===== config.mk =====
export PLATFORM = ihp-sg13g2
export DESIGN_NAME = sangdon_seq
export DESIGN_NICKNAME = d
export VERILOG_FILES = /design/src/rtl/sangdon_seq_pkg.sv /design/src/rtl/sangdon_seq_step_prescaler.sv /design/src/rtl/sangdon_seq.sv
export SDC_FILE = /design/constraint.sdc
export NUM_CORES = 1
export LEC_CHECK = 0
export CAP_MARGIN = 10
export CORE_UTILIZATION = 50
export DETAILED_ROUTE_END_ITERATION = 6
export DONT_BUFFER_PORTS = 1
export PLACE_DENSITY = 0.67
export REMOVE_ABC_BUFFERS = 1
export SLEW_MARGIN = 20
export SYNTH_ARGS = -nofsm -noshare
export SYNTH_HDL_FRONTEND = slang
export SYNTH_SLANG_ARGS = --single-unit

===== constraint.sdc =====
create_clock -name clk_50M -period 2.04 [get_ports clk_50M]
set_input_delay 0.204 -clock clk_50M [delete_from_list [all_inputs] [get_ports clk_50M]]
set_output_delay 0.204 -clock clk_50M [all_outputs]
set_load 0.005 [all_outputs]

===== src/rtl/sangdon_seq_pkg.sv =====
// Shared definitions for the stacking-light LED sequencer.
package sangdon_seq_pkg;

  // Sequencer states; 2-bit encoding shared with any stage that decodes them.
  typedef enum logic [1:0] {
    ST_IDLE  = 2'd0,
    ST_RUN   = 2'd1,
    ST_FULL  = 2'd2,
    ST_CLEAR = 2'd3
  } state_e;

  // Default LED count, matching the 8-bit LED byte of the TM1638.
  localparam int unsigned N_DEFAULT = 8;

endpackage


===== src/rtl/sangdon_seq_step_prescaler.sv =====
// Step prescaler: emits a single-cycle enable tick every DIV running cycles.
// Produces an enable, not a clock; the consumer stays on clk_50M.
module step_prescaler #(
  parameter int unsigned DIV = 4
) (
  input  logic clk_50M,
  input  logic rs,
  input  logic run,
  input  logic clr,
  output logic tick
);

  localparam int unsigned CW = $clog2(DIV);

  logic [CW-1:0] r_cnt;

  // Tick is combinational so that dropping run suppresses it in the same cycle.
  assign tick = run & (r_cnt == CW'(DIV - 1));

  // Count while running, wrap on tick, clear has priority over run.
  always_ff @(posedge clk_50M or posedge rs) begin
    if (rs) begin
      r_cnt <= '0;
    end else if (clr) begin
      r_cnt <= '0;
    end else if (run) begin
      if (tick) begin
        r_cnt <= '0;
      end else begin
        r_cnt <= r_cnt + CW'(1);
      end
    end
  end

endmodule


===== src/rtl/sangdon_seq.sv =====
// Stacking-light LED sequencer: a dot walks toward the stack, lands, and grows it
// until all LEDs are lit; the full pattern is held, cleared, and the frame repeats.
import sangdon_seq_pkg::*;

module sangdon_seq #(
  parameter int unsigned N          = N_DEFAULT,
  parameter int unsigned STEP_DIV   = 12_500_000,
  parameter int unsigned HOLD_STEPS = 2
) (
  input  logic         clk_50M,
  input  logic         rs,
  input  logic         en,
  input  logic         pause,
  input  logic         dir,
  output logic [N-1:0] P,
  output logic         step_tick,
  output logic         frame_done
);

  localparam int unsigned   KW  = $clog2(N) + 1;
  localparam int unsigned   HW  = $clog2(HOLD_STEPS + 1);
  localparam logic [KW-1:0] TOP = KW'(N - 1);

  state_e        r_state, w_state_d;
  logic [KW-1:0] r_k, w_k_d;
  logic [KW-1:0] r_pos, w_pos_d;
  logic [HW-1:0] r_hold, w_hold_d;
  logic          r_dir, w_dir_d;
  logic [N-1:0]  r_p, w_p_d;
  logic [N-1:0]  w_log, w_map;
  logic          r_frame_done, w_frame_done_d;
  logic          r_step_tick;
  logic          w_tick, w_upd, w_run, w_clr;

  assign w_run = en & ~pause;
  assign w_clr = ~en;

  step_prescaler #(
    .DIV (STEP_DIV)
  ) u_prescaler (
    .clk_50M (clk_50M),
    .rs      (rs),
    .run     (w_run),
    .clr     (w_clr),
    .tick    (w_tick)
  );

  // Next-state: everything holds unless en drops or a step tick arrives.
  always_comb begin
    w_state_d      = r_state;
    w_k_d          = r_k;
    w_pos_d        = r_pos;
    w_hold_d       = r_hold;
    w_dir_d        = r_dir;
    w_frame_done_d = 1'b0;
    w_upd          = 1'b0;
    if (!en) begin
      w_state_d = ST_IDLE;
      w_k_d     = '0;
      w_pos_d   = TOP;
      w_hold_d  = '0;
      w_upd     = 1'b1;
    end else if (w_tick) begin
      w_upd = 1'b1;
      unique case (r_state)
        ST_IDLE: begin
          w_state_d = ST_RUN;
          w_k_d     = '0;
          w_pos_d   = TOP;
          w_dir_d   = dir;
        end
        ST_RUN: begin
          if (r_pos > r_k) begin
            w_pos_d = r_pos - KW'(1);
          end else if (r_k == TOP) begin
            w_state_d = ST_FULL;
            w_hold_d  = '0;
          end else begin
            w_k_d   = r_k + KW'(1);
            w_pos_d = TOP;
          end
        end
        ST_FULL: begin
          if (r_hold == HW'(HOLD_STEPS - 1)) begin
            w_state_d = ST_CLEAR;
          end else begin
            w_hold_d = r_hold + HW'(1);
          end
        end
        ST_CLEAR: begin
          w_state_d      = ST_RUN;
          w_k_d          = '0;
          w_pos_d        = TOP;
          w_dir_d        = dir;
          w_frame_done_d = 1'b1;
        end
        default: w_state_d = ST_IDLE;
      endcase
    end
  end

  // Logical (dir=0) pattern for the next state: stack of height k plus dot at pos.
  always_comb begin
    w_log = '0;
    unique case (w_state_d)
      ST_RUN: begin
        for (int i = 0; i < N; i++) begin
          w_log[i] = (KW'(i) < w_k_d) || (KW'(i) == w_pos_d);
        end
      end
      ST_FULL: w_log = '1;
      default: w_log = '0;
    endcase
  end

  // Mirror the pattern when the frame was started with dir=1.
  for (genvar gi = 0; gi < N; gi++) begin : g_map
    assign w_map[gi] = w_dir_d ? w_log[N-1-gi] : w_log[gi];
  end

  assign w_p_d = w_upd ? w_map : r_p;

  // State, counters and registered outputs.
  always_ff @(posedge clk_50M or posedge rs) begin
    if (rs) begin
      r_state      <= ST_IDLE;
      r_k          <= '0;
      r_pos        <= TOP;
      r_hold       <= '0;
      r_dir        <= 1'b0;
      r_p          <= '0;
      r_frame_done <= 1'b0;
      r_step_tick  <= 1'b0;
    end else begin
      r_state      <= w_state_d;
      r_k          <= w_k_d;
      r_pos        <= w_pos_d;
      r_hold       <= w_hold_d;
      r_dir        <= w_dir_d;
      r_p          <= w_p_d;
      r_frame_done <= w_frame_done_d;
      r_step_tick  <= w_tick;
    end
  end

  assign P          = r_p;
  assign step_tick  = r_step_tick;
  assign frame_done = r_frame_done;

endmodule


==> results by group, run 1 <==
Outcome
  • Status: completed

Final layout
  • Layout cell share with drive strength beyond 1: 0.07078
  • Final Non-Filler Cells: around 440
  • Post-route cell area: 6067 um2
  • Area Growth Syn to Fin: 8.395%
  • Antenna fix cells: 0
  • Nets: 444
  • Util after Layout: 0.5655

CTS
  • Worst-Skew Late Latency: 0.23 ns
  • CTS Buffer Depth: 2
  • Clk slew on worst S/H paths: 0.04 ns
  • Clk root buf: buf_4
  • CTS tree: built
  • Cts bufs inserted: 9
  • CTS Sinks: 47
  • Htree depth: 3

Power and ir drop
  • Int Power: about 1.4 mW
  • Power share of the clock group: 0.214
  • Combinational power share: 0.025
  • Net Sw Frac: 0.1357
  • P_sw: 0.2246 mW
  • Leak: roughly 310 nW
  • Peak supply drop: ~0.0024 V
  • Power per cell area: 272.8 nW/um2
  • Flop pwr share: 0.761
  • Tot Pwr: roughly 1.7 mW

Placed design
  • Post-Place Cells: 416
  • Post-DP Area: 5759 um2
  • Dpl hpwl: 8176 um
  • Port Buf Inserts: 0
  • GPL Wtd Cong: 0.4852

Drt
  • DR WL/cell: 24.34 um
  • Pre-antenna DRT Iters: 4
  • WL Metal2: 5177 um
  • Vias per cell: 6.676
  • DRT iter0 DRCs: 182
  • DR DRC count: 0
  • Metal4 WL post-DR: 407 um
  • Total vias in the final route: 2924
  • WL final: 10660 um
  • Final ANT Viol Nets: 0
  • Metal3 routed WL: 5074 um

Floorplan
  • Die Width: 140.8 um
  • Row Count: 27
  • Die ar.: 19830 um2
  • Core ar.: around 11000 um2
  • I/O pins: 15
  • Tap cells: 0
  • Die Height: 140.8 um
  • Initial Utilization: 0.5217

Logic synthesis
  • Seq/Total Area, Yosys: 0.4114
  • Synth top area cells: dfrbpq_1, nor2_1, nand2_1, a21oi_1, o21ai_1
  • Mux cell area share after synthesis: 0.01297
  • Prevailing post-synth register cell: dfrbpq_1
  • Seq cells post-synth: 47
  • Synth cell count leaders: nor2_1, dfrbpq_1, nand2_1, a21oi_1, o21ai_1
  • Avg Cell Area, Syn: 14.28 um2
  • Simple-Gate Fraction of Synth Area: 0.3433
  • Yosys cell types: 33
  • Largest area contributor in the netlist: dfrbpq_1
  • Post-synthesis cell area: 5597 um2
  • Synth warn: 1
  • Top-count cell post-synth: nor2_1
  • XOR/XNOR Fraction of Synth Area: 0.04927
  • Cell count after synthesis: 392
  • Post-synthesis compound-gate area fraction: 0.1365
  • Main combinational cell family by area after synthesis: simple AND/OR/NAND/NOR gates
  • Post-synth top area share: 0.4114

Global route
  • Initial antenna violation count: 0
  • Largest net degree at the start of global routing: 19
  • Vias in the first global route: 2939
  • All-layer global routing usage: 0.07542
  • GRT overflow: 0
  • First-pass GRT wire length: 17110 um

Setup path
  • Reg2reg setup slack: 0.10 ns
  • Worst reg2reg startpoint: u_prescaler.r_cnt[12]
  • Reg2reg end: P[1]
  • Req. time, crit path: 2.14 ns
  • CP arrival: 2.04 ns
  • Critical Path Source Type: flop
  • Reg2Reg Depth: 11
  • Worst Path Max Fanout: 6
  • CP endpoint kind: flop
  • Setup CP Type: flop to flop
  • Critical path launch point: u_prescaler.r_cnt[12]

STA
  • Period utilization: 0.9509
  • Fin crit period: around 1.9 ns
  • Worst Skew: around 0.0037 ns
  • Max-slew violation count: 0
  • Pins over their fanout limit: 0
  • Final setup viols: 0
  • Hold Vio Cnt, Final: 0
  • Fmax: 515.5 MHz
  • Slew @ Worst Pin: around 0.33 ns
  • Final hold slack: 0.06001 ns
  • Max-slew headroom: 0.8682

Worst hold path
  • Hold depth: 1
  • Min-delay worst type: input pin to flop
  • Worst hold start: en
  • Worst hold endpoint: u_prescaler.r_cnt[9]

Flow run
  • Max cap viols: 0
[cells in the final DEF (no fill, tap or decap), types with 3 or more instances in the layout]
| master | Yosys | layout |
|---|---|---|
| nand3b_1 | 6 | 6 |
| dfrbpq_1 | 47 | 45 |
| nor4_2 | 1 | 5 |
| xnor2_1 | 12 | 12 |
| buf_2 | 1 | 5 |
| a21oi_1 | 25 | 24 |
| nand2b_1 | 11 | 11 |
| nor2b_1 | 5 | 5 |
| nor3_2 | 2 | 3 |
| buf_4 | 0 | 12 |
| a21o_1 | 9 | 9 |
| mux2_1 | 4 | 4 |
| o21ai_1 | 25 | 25 |
| and4_1 | 9 | 9 |
| or2_1 | 5 | 5 |
| buf_1 | 14 | 44 |
| a221oi_1 | 11 | 11 |
| and3_1 | 5 | 5 |
| nand4_1 | 13 | 13 |
| nor2_1 | 53 | 53 |
| or4_1 | 4 | 4 |
| inv_1 | 22 | 23 |
| nand3_1 | 16 | 16 |
| xor2_1 | 7 | 7 |
| nor4_1 | 11 | 7 |
| nor3_1 | 11 | 10 |
| and2_1 | 12 | 12 |
| nand2_1 | 43 | 43 |
[worst max-delay path: stages, from the launching register on]
cell      delay (ns)
dfrbpq_1        0.23
nand4_1         0.21
nor4_2          0.19
and4_1          0.22
buf_4           0.13
o21ai_1         0.08
nor3_2          0.18
buf_2           0.14
a21o_1          0.12
nand3_1         0.09
o21ai_1         0.14
o21ai_1         0.09
[worst max-delay path by stage]
stage	slack, ns	end	cells past startpoint
finish	0.10	P[1]	11
global route	-0.02	P[5]	12
CTS	0.002	P[1]	10
detailed placement	0.04	P[1]	10
global placement	0.07	P[1]	10
floorplan	0.14	P[2]	9
[per-stage QoR]
step | setup TNS (ns) | setup slack (ns)
floorplan | 0 | 0.1434
global placement | 0 | 0.07455
detailed placement | 0 | 0.04327
CTS | 0 | 0.001538
global route | -0.02376 | -0.01598
finish | 0 | 0.1001
[repair_timing]
item | CTS | global route
resized for setup | 0 | 13
hold endpoints to repair | 0 | 0
setup buffers | 0 | 12
endpoints found under the setup margin | 0 | 8
hold buffers | 0 | 0
[layout make-up]
class	instances	area, um2
Inverter	23	127.0
Fill cell	622	4661
Timing Repair Buffer	52	408.2
Sequential cell	47	2306
Multi-Input combinational cell	306	3090
Clock buffer	9	130.6
Clock inverter	1	5.443
[registers in the layout, summed over array words and instances, names as in the netlist]
name and cells:
u_prescaler.r_cnt 24, r_hold 2, step_tick 1, r_state 2, frame_done 1, r_k 4
r_pos 4, P 8, r_dir 1
[kinds of logic (layout without fill, tap and decap cells)]
kind of cell	count (synthesis)	count (layout)
AND/OR/NAND/NOR	210	210
AO/OA/AOI/OAI	73	73
flip-flops	47	47
buffers and inverters	39	85
XOR/XNOR	19	19
multiplexers	4	4
[routing by layer]
metal | global-route usage | part of all wire | vias up
Metal5 | 0 | 0 | -
Metal4 | 0 | 0.038 | 0
Metal3 | 0.1280 | 0.48 | 84
Metal2 | 0.1792 | 0.49 | 1339
Metal1 | - | - | 1501
[power groups by stage]
stage          Sequential [mW]  Clock, mW  Combinational, mW
2_1_floorplan             1.27          0             0.0284
3_3_place_gp              1.28          0             0.0412
3_5_place_dp              1.28          0             0.0417
4_1_cts                   1.26      0.366             0.0420
5_1_grt                   1.26      0.401             0.0480
6_report                  1.26      0.354             0.0422
(Power assumes the default switching activity.)
==> run 2, diff against run 1 <==
--- a/config.mk
+++ b/config.mk
@@ -6,9 +6,10 @@
 export NUM_CORES = 1
 export LEC_CHECK = 0
+export ABC_CLOCK_PERIOD_IN_PS = 2040
+export BUFFER_PORTS_ARGS = -buffer_cell sg13g2_buf_2
 export CAP_MARGIN = 10
 export CORE_UTILIZATION = 50
 export DETAILED_ROUTE_END_ITERATION = 6
-export DONT_BUFFER_PORTS = 1
-export PLACE_DENSITY = 0.67
+export PLACE_DENSITY = 0.68
 export REMOVE_ABC_BUFFERS = 1
 export SLEW_MARGIN = 20
==> constraint.sdc (replaced) <==
create_clock -name clk_50M -period 2.04 [get_ports clk_50M]
set_input_delay 0.408 -clock clk_50M [delete_from_list [all_inputs] [get_ports clk_50M]]
set_output_delay 0.408 -clock clk_50M [all_outputs]
set_load 0.005 [all_outputs]
==> run 2 against run 1 <==
- wire length is 7.9% higher
- clock-buffer cell count stayed put
- register-to-register slack worse by 0.02 ns
- critical path depth is 1 higher
- combinational power is 47% higher
- sequential power hardly changed
- worst setup slack worse by 0.021 ns
- global-route usage is 0.55 points higher
- final area is 6.8% higher
- largest power group unchanged
==> results by group, run 2 (synthesized netlist as in run 1, its figures left out) <==
Outcome
  • Status: completed

CTS
  • CTS tree: built
  • Htree depth: 3
  • Worst-Skew Late Latency: between 0.2 and 0.25 ns
  • Clk slew on worst S/H paths: about 0.050 ns
  • CTS Sinks: 47
  • Cts bufs inserted: 9
  • Clk root buf: buf_4
  • CTS Buffer Depth: 2

Global route
  • First-pass GRT wire length: between 15000 and 20000 um
  • Vias in the first global route: around 3000
  • Largest net degree at the start of global routing: 9
  • Initial antenna violation count: 0
  • All-layer global routing usage: 0.08088
  • GRT overflow: 0

Power and ir drop
  • Leak: between 200 and 300 nW
  • Peak supply drop: 0.003352 V
  • Power per cell area: 259.3 nW/um2

Setup path
  • Worst Path Buf+Inv: 3
  • Worst Path Max Fanout: 5
  • CP endpoint kind: flop
  • Crit path cell chain: nand2_1 -> nor4_1 -> nand4_1 -> nor4_1 -> a221oi_1 -> buf_1 -> buf_1 -> nor4_2 -> buf_1 -> and2_1 -> o21ai_1 -> o21ai_1
  • CP arrival: 2.07 ns
  • Crit-path leading delay family: simple AND/OR/NAND/NOR gates
  • Critical Path Source Type: flop
  • Req. time, crit path: ~2.2 ns
  • Most used cell, CP: buf_1
  • CP peak stage delay: 0.24 ns
  • Slowest CP cell: nor4_1
  • Setup CP Type: flop to flop

Drt
  • Pre-antenna DRT Iters: 4
  • DRT iter0 DRCs: roughly 170
  • Vias per cell: 6.323
  • WL final: 11500 um
  • DR DRC count: 0
  • Final ANT Viol Nets: 0
  • Total vias in the final route: 3111
  • DR WL/cell: approximately 23 um

Placed design
  • Dpl hpwl: 9030 um
  • Port Buf Inserts: 14
  • GPL Wtd Cong: 0.4720
  • Pre-CTS WS: -0.1846 ns

Flow run
  • Max cap viols: 0

STA
  • Fin worst setup slack: around 0.079 ns
  • RSZ-0062 raised after global routing: true
  • Period utilization: 0.9611
  • Max-slew headroom: 0.8648
  • Final hold slack: 0.2979 ns
  • Pins over their fanout limit: 0
  • Hold Vio Cnt, Final: 0
  • Fmax: 510.0 MHz
  • Final setup viols: 0
  • Fin crit period: roughly 2.0 ns
  • Max-slew violation count: 0
  • Worst Skew: 0.007114 ns
  • Slew @ Worst Pin: 0.3390 ns

Floorplan
  • Die Width: 140.8 um
  • Tap cells: 0
  • I/O pins: 15
  • Die Height: 140.8 um
  • Core ar.: about 11000 um2
  • Initial Utilization: 0.5217
  • Die ar.: slightly below 20000 um2
  • Row Count: 27

Final layout
  • Commonest non-fill, non-tap cell in the layout: buf_1
  • FILL cells: 616
  • Register area: 2319 um2
  • Area Growth Syn to Fin: 15.82%
  • Area of the multi-input gates: roughly 3000 um2
  • Antenna fix cells: 0
  • Commonest non-fill, non-tap cells in the layout: buf_1, nor2_1, nand2_1, dfrbpq_1, o21ai_1
  • Max FFs per register: 24
  • Biggest register: u_prescaler.r_cnt
  • Layout cell share with drive strength beyond 1: 0.1098
  • Nets: between 400 and 500

Worst hold path
  • Min-delay worst type: flop to flop
run 2: layout make-up:
class	count	area share
clock buffers	9	0.02015
clock inverters	1	0.0008396
repair buffers	106	0.1301
flip-flops and latches	47	0.3577
multi-input cells	306	0.4716
inverters	23	0.01959
run 2: what timing repair did:
action,4_1_cts,5_1_grt
hold buffers,0,0
setup endpoints to repair,2,8
setup buffers,1,18
resized for setup,1,13
pin swaps,1,16
run 2: where the power goes:
group          switching, mW  total, mW  internal (mW)
clock                  0.197      0.360          0.163
combinational         0.0397     0.0622         0.0224
sequential           0.00447       1.26           1.25
total                  0.241       1.68           1.44
run 2: worst min-delay path, cell delays in order (launching register included):
cell      delay (ns)
dfrbpq_1        0.19
nand2_1         0.04
a21oi_1         0.03
run 2: through the flow:
step                      utilization  cells  setup TNS (ns)  cell area (um2)  power, mW
after floorplan                     -    376         -0.2906             5463      1.302
after global placement         0.5738    464         -0.8843             6156      1.333
after detailed placement       0.5738    464          -1.215             6156      1.336
after CTS                      0.5882    475               0             6310      1.689
after global routing           0.6043    492        -0.08652             6483      1.739
final                          0.6043    492               0             6483      1.681
run 2: path summary, 6_finish.rpt:
check                           cells past startpoint  slack [ns]                  start        end
max in group asynchronous                           4        1.09                     rs     r_k[2]
min in group asynchronous                           2        0.47                     rs       P[5]
worst max register to register                     12        0.08  u_prescaler.r_cnt[20]       P[6]
worst max-delay path                               12        0.08  u_prescaler.r_cnt[20]       P[6]
worst min-delay path                                2        0.30              r_hold[1]  r_hold[1]
worst min register to register                      2        0.30              r_hold[1]  r_hold[1]
run 2: routing by layer:
| layer | track usage | part of all wire | wire [um] | up-vias |
|---|---|---|---|---|
| Metal1 | - | - | - | 1614 |
| Metal2 | 0.2044 | 0.52 | 5936 | 1395 |
| Metal5 | 0 | 0 | 0 | - |
| Metal3 | 0.1266 | 0.44 | 5062 | 102 |
| Metal4 | 0.001879 | 0.044 | 502 | 0 |
==> run 3, diff against run 2 <==
CORE_UTILIZATION = 46   (was 50)
PLACE_DENSITY = 0.64   (was 0.68)
==> run 3 against run 2 <==
- via count grew 1.5%
- die area grew 6.5%
- clock skew is essentially flat
- worst hold slack is essentially flat
- cell count shrank 1.0%
==> results by group, run 3 (synthesized netlist as in run 1, its figures left out) <==
Outcome
  • Status: completed

Final layout
  • Post-route cell area: 6470 um2
  • FILL cells: 670
  • Max FFs per register: 24
  • Commonest non-fill, non-tap cells in the layout: buf_1, nor2_1, nand2_1, dfrbpq_1, buf_2
  • Commonest non-fill, non-tap cell in the layout: buf_1
  • Area Growth Syn to Fin: 15.59%
  • Util after Layout: 0.5561
  • Register area: 2324 um2
  • Biggest register: u_prescaler.r_cnt
  • Antenna fix cells: 0
  • Layout cell share with drive strength beyond 1: 0.1314
  • Nets: 493
  • Area of the multi-input gates: 3066 um2

Floorplan
  • Core ar.: 11630 um2
  • Die Height: 145.3 um
  • Row Count: 28
  • Die Width: approximately 150 um
  • I/O pins: 15
  • Die ar.: roughly 21000 um2
  • Tap cells: 0
  • Initial Utilization: 0.4811

Global route
  • Largest net degree at the start of global routing: 9
  • Initial antenna violation count: 0
  • All-layer global routing usage: 0.07607
  • GRT overflow: 0
  • Vias in the first global route: 3142
  • First-pass GRT wire length: 18700 um

Worst hold path
  • Min-delay worst type: flop to flop
  • Worst hold start: r_hold[1]

Drt
  • WL Metal2: 5935 um
  • Pre-antenna DRT Iters: 4
  • DR DRC count: 0
  • Final ANT Viol Nets: 0
  • Total vias in the final route: 3159
  • DRT iter0 DRCs: 220
  • Vias per cell: 6.487
  • DR WL/cell: 23.73 um
  • Metal3 routed WL: 5264 um
  • WL final: 11560 um
  • Metal4 WL post-DR: 343 um

Placed design
  • Post-DP Area: a little over 6000 um2
  • Port Buf Inserts: 14
  • Dpl hpwl: about 9000 um
  • GPL Wtd Cong: 0.4523

Setup path
  • Critical Path Source Type: input pin
  • Critical path launch point: pause
  • Worst reg2reg startpoint: u_prescaler.r_cnt[2]
  • CP endpoint kind: flop
  • CP arrival: 2.02 ns
  • Req. time, crit path: 2.15 ns
  • Worst Path Max Fanout: 3
  • Setup CP Type: input pin to flop

STA
  • Max-slew violation count: 0
  • Max-slew headroom: 0.8787
  • Worst Skew: 0.007575 ns
  • Final setup viols: 0
  • Pins over their fanout limit: 0
  • Period utilization: 0.9357
  • Fin crit period: 1.909 ns
  • Slew @ Worst Pin: slightly above 0.3 ns
  • Fmax: 523.9 MHz
  • Hold Vio Cnt, Final: 0

CTS
  • CTS Buffer Depth: 2
  • Clk slew on worst S/H paths: 0.04 ns
  • Worst-Skew Late Latency: 0.24 ns
  • CTS tree: built
  • CTS Sinks: 47
  • Htree depth: 3
  • Cts bufs inserted: 9
  • Clk root buf: buf_4

Power and ir drop
  • Power per cell area: between 200 and 300 nW/um2
  • Peak supply drop: 0.003497 V
  • Leak: around 350 nW
  • Tot Pwr: 1.684 mW

Flow run
  • Max cap viols: 0
## run 3: cell count changes in the layout (fill, tap and decap cells not counted), sizes merged
cell  before  now
buf      115  110
## run 3: worst paths after layout
kind                                   to  cells after the start  slack, ns
worst min register to register  r_hold[1]                      2       0.30
min in group asynchronous            P[2]                      2       0.50
max in group asynchronous          r_k[3]                      4       1.04
worst max-delay path                 P[5]                     12       0.13
worst min-delay path            r_hold[1]                      2       0.30
worst max register to register       P[5]                     12       0.13
## run 3: repair_timing
action	4_1_cts	5_1_grt
resized for setup	0	18
setup buffers	0	12
setup endpoints to repair	0	8
hold buffers	0	0
## run 3: critical path, stage by stage
cell      delay [ns]
buf_2           0.06
nand3b_1        0.15
nor4_2          0.21
nand3_1         0.17
buf_1           0.11
or4_1           0.23
buf_1           0.08
nand2_1         0.06
and4_1          0.18
o21ai_1         0.12
mux2_1          0.15
a21oi_1         0.09
## run 3: layer usage
layer / up-vias / GRT usage / share of wire
Metal5: - / 0 / 0.0012
Metal4: 4 / 0 / 0.030
Metal3: 85 / 0.1227 / 0.46
Metal2: 1465 / 0.1897 / 0.51
Metal1: 1605 / - / -
## run 3: final cells by class
| cell class | instances | share of cell area |
|---|---|---|
| Inverter | 23 | 0.01963 |
| Multi-Input combinational cell | 306 | 0.4739 |
| Clock buffer | 9 | 0.02019 |
| Sequential cell | 47 | 0.3592 |
| Clock inverter | 1 | 0.0008413 |
| Timing Repair Buffer | 101 | 0.1262 |
## run 3: per-stage QoR
step | setup TNS [ns] | hold WS [ns] | setup WS (ns) | std cells
after floorplan | -0.2906 | 0.2626 | -0.06060 | 376
after global placement | -0.4113 | 0.2813 | -0.07499 | 465
after detailed placement | -0.6323 | 0.2848 | -0.1349 | 465
after CTS | 0 | 0.2969 | 0.07071 | 475
after global routing | -0.04573 | 0.3295 | -0.02408 | 487
final | 0 | 0.2976 | 0.1311 | 487
## run 3: power by group
group / internal [mW] / switching, mW
Sequential: 1.25 / 0.00489
Combinational: 0.0234 / 0.0398
Clock: 0.164 / 0.198
Total: 1.44 / 0.242
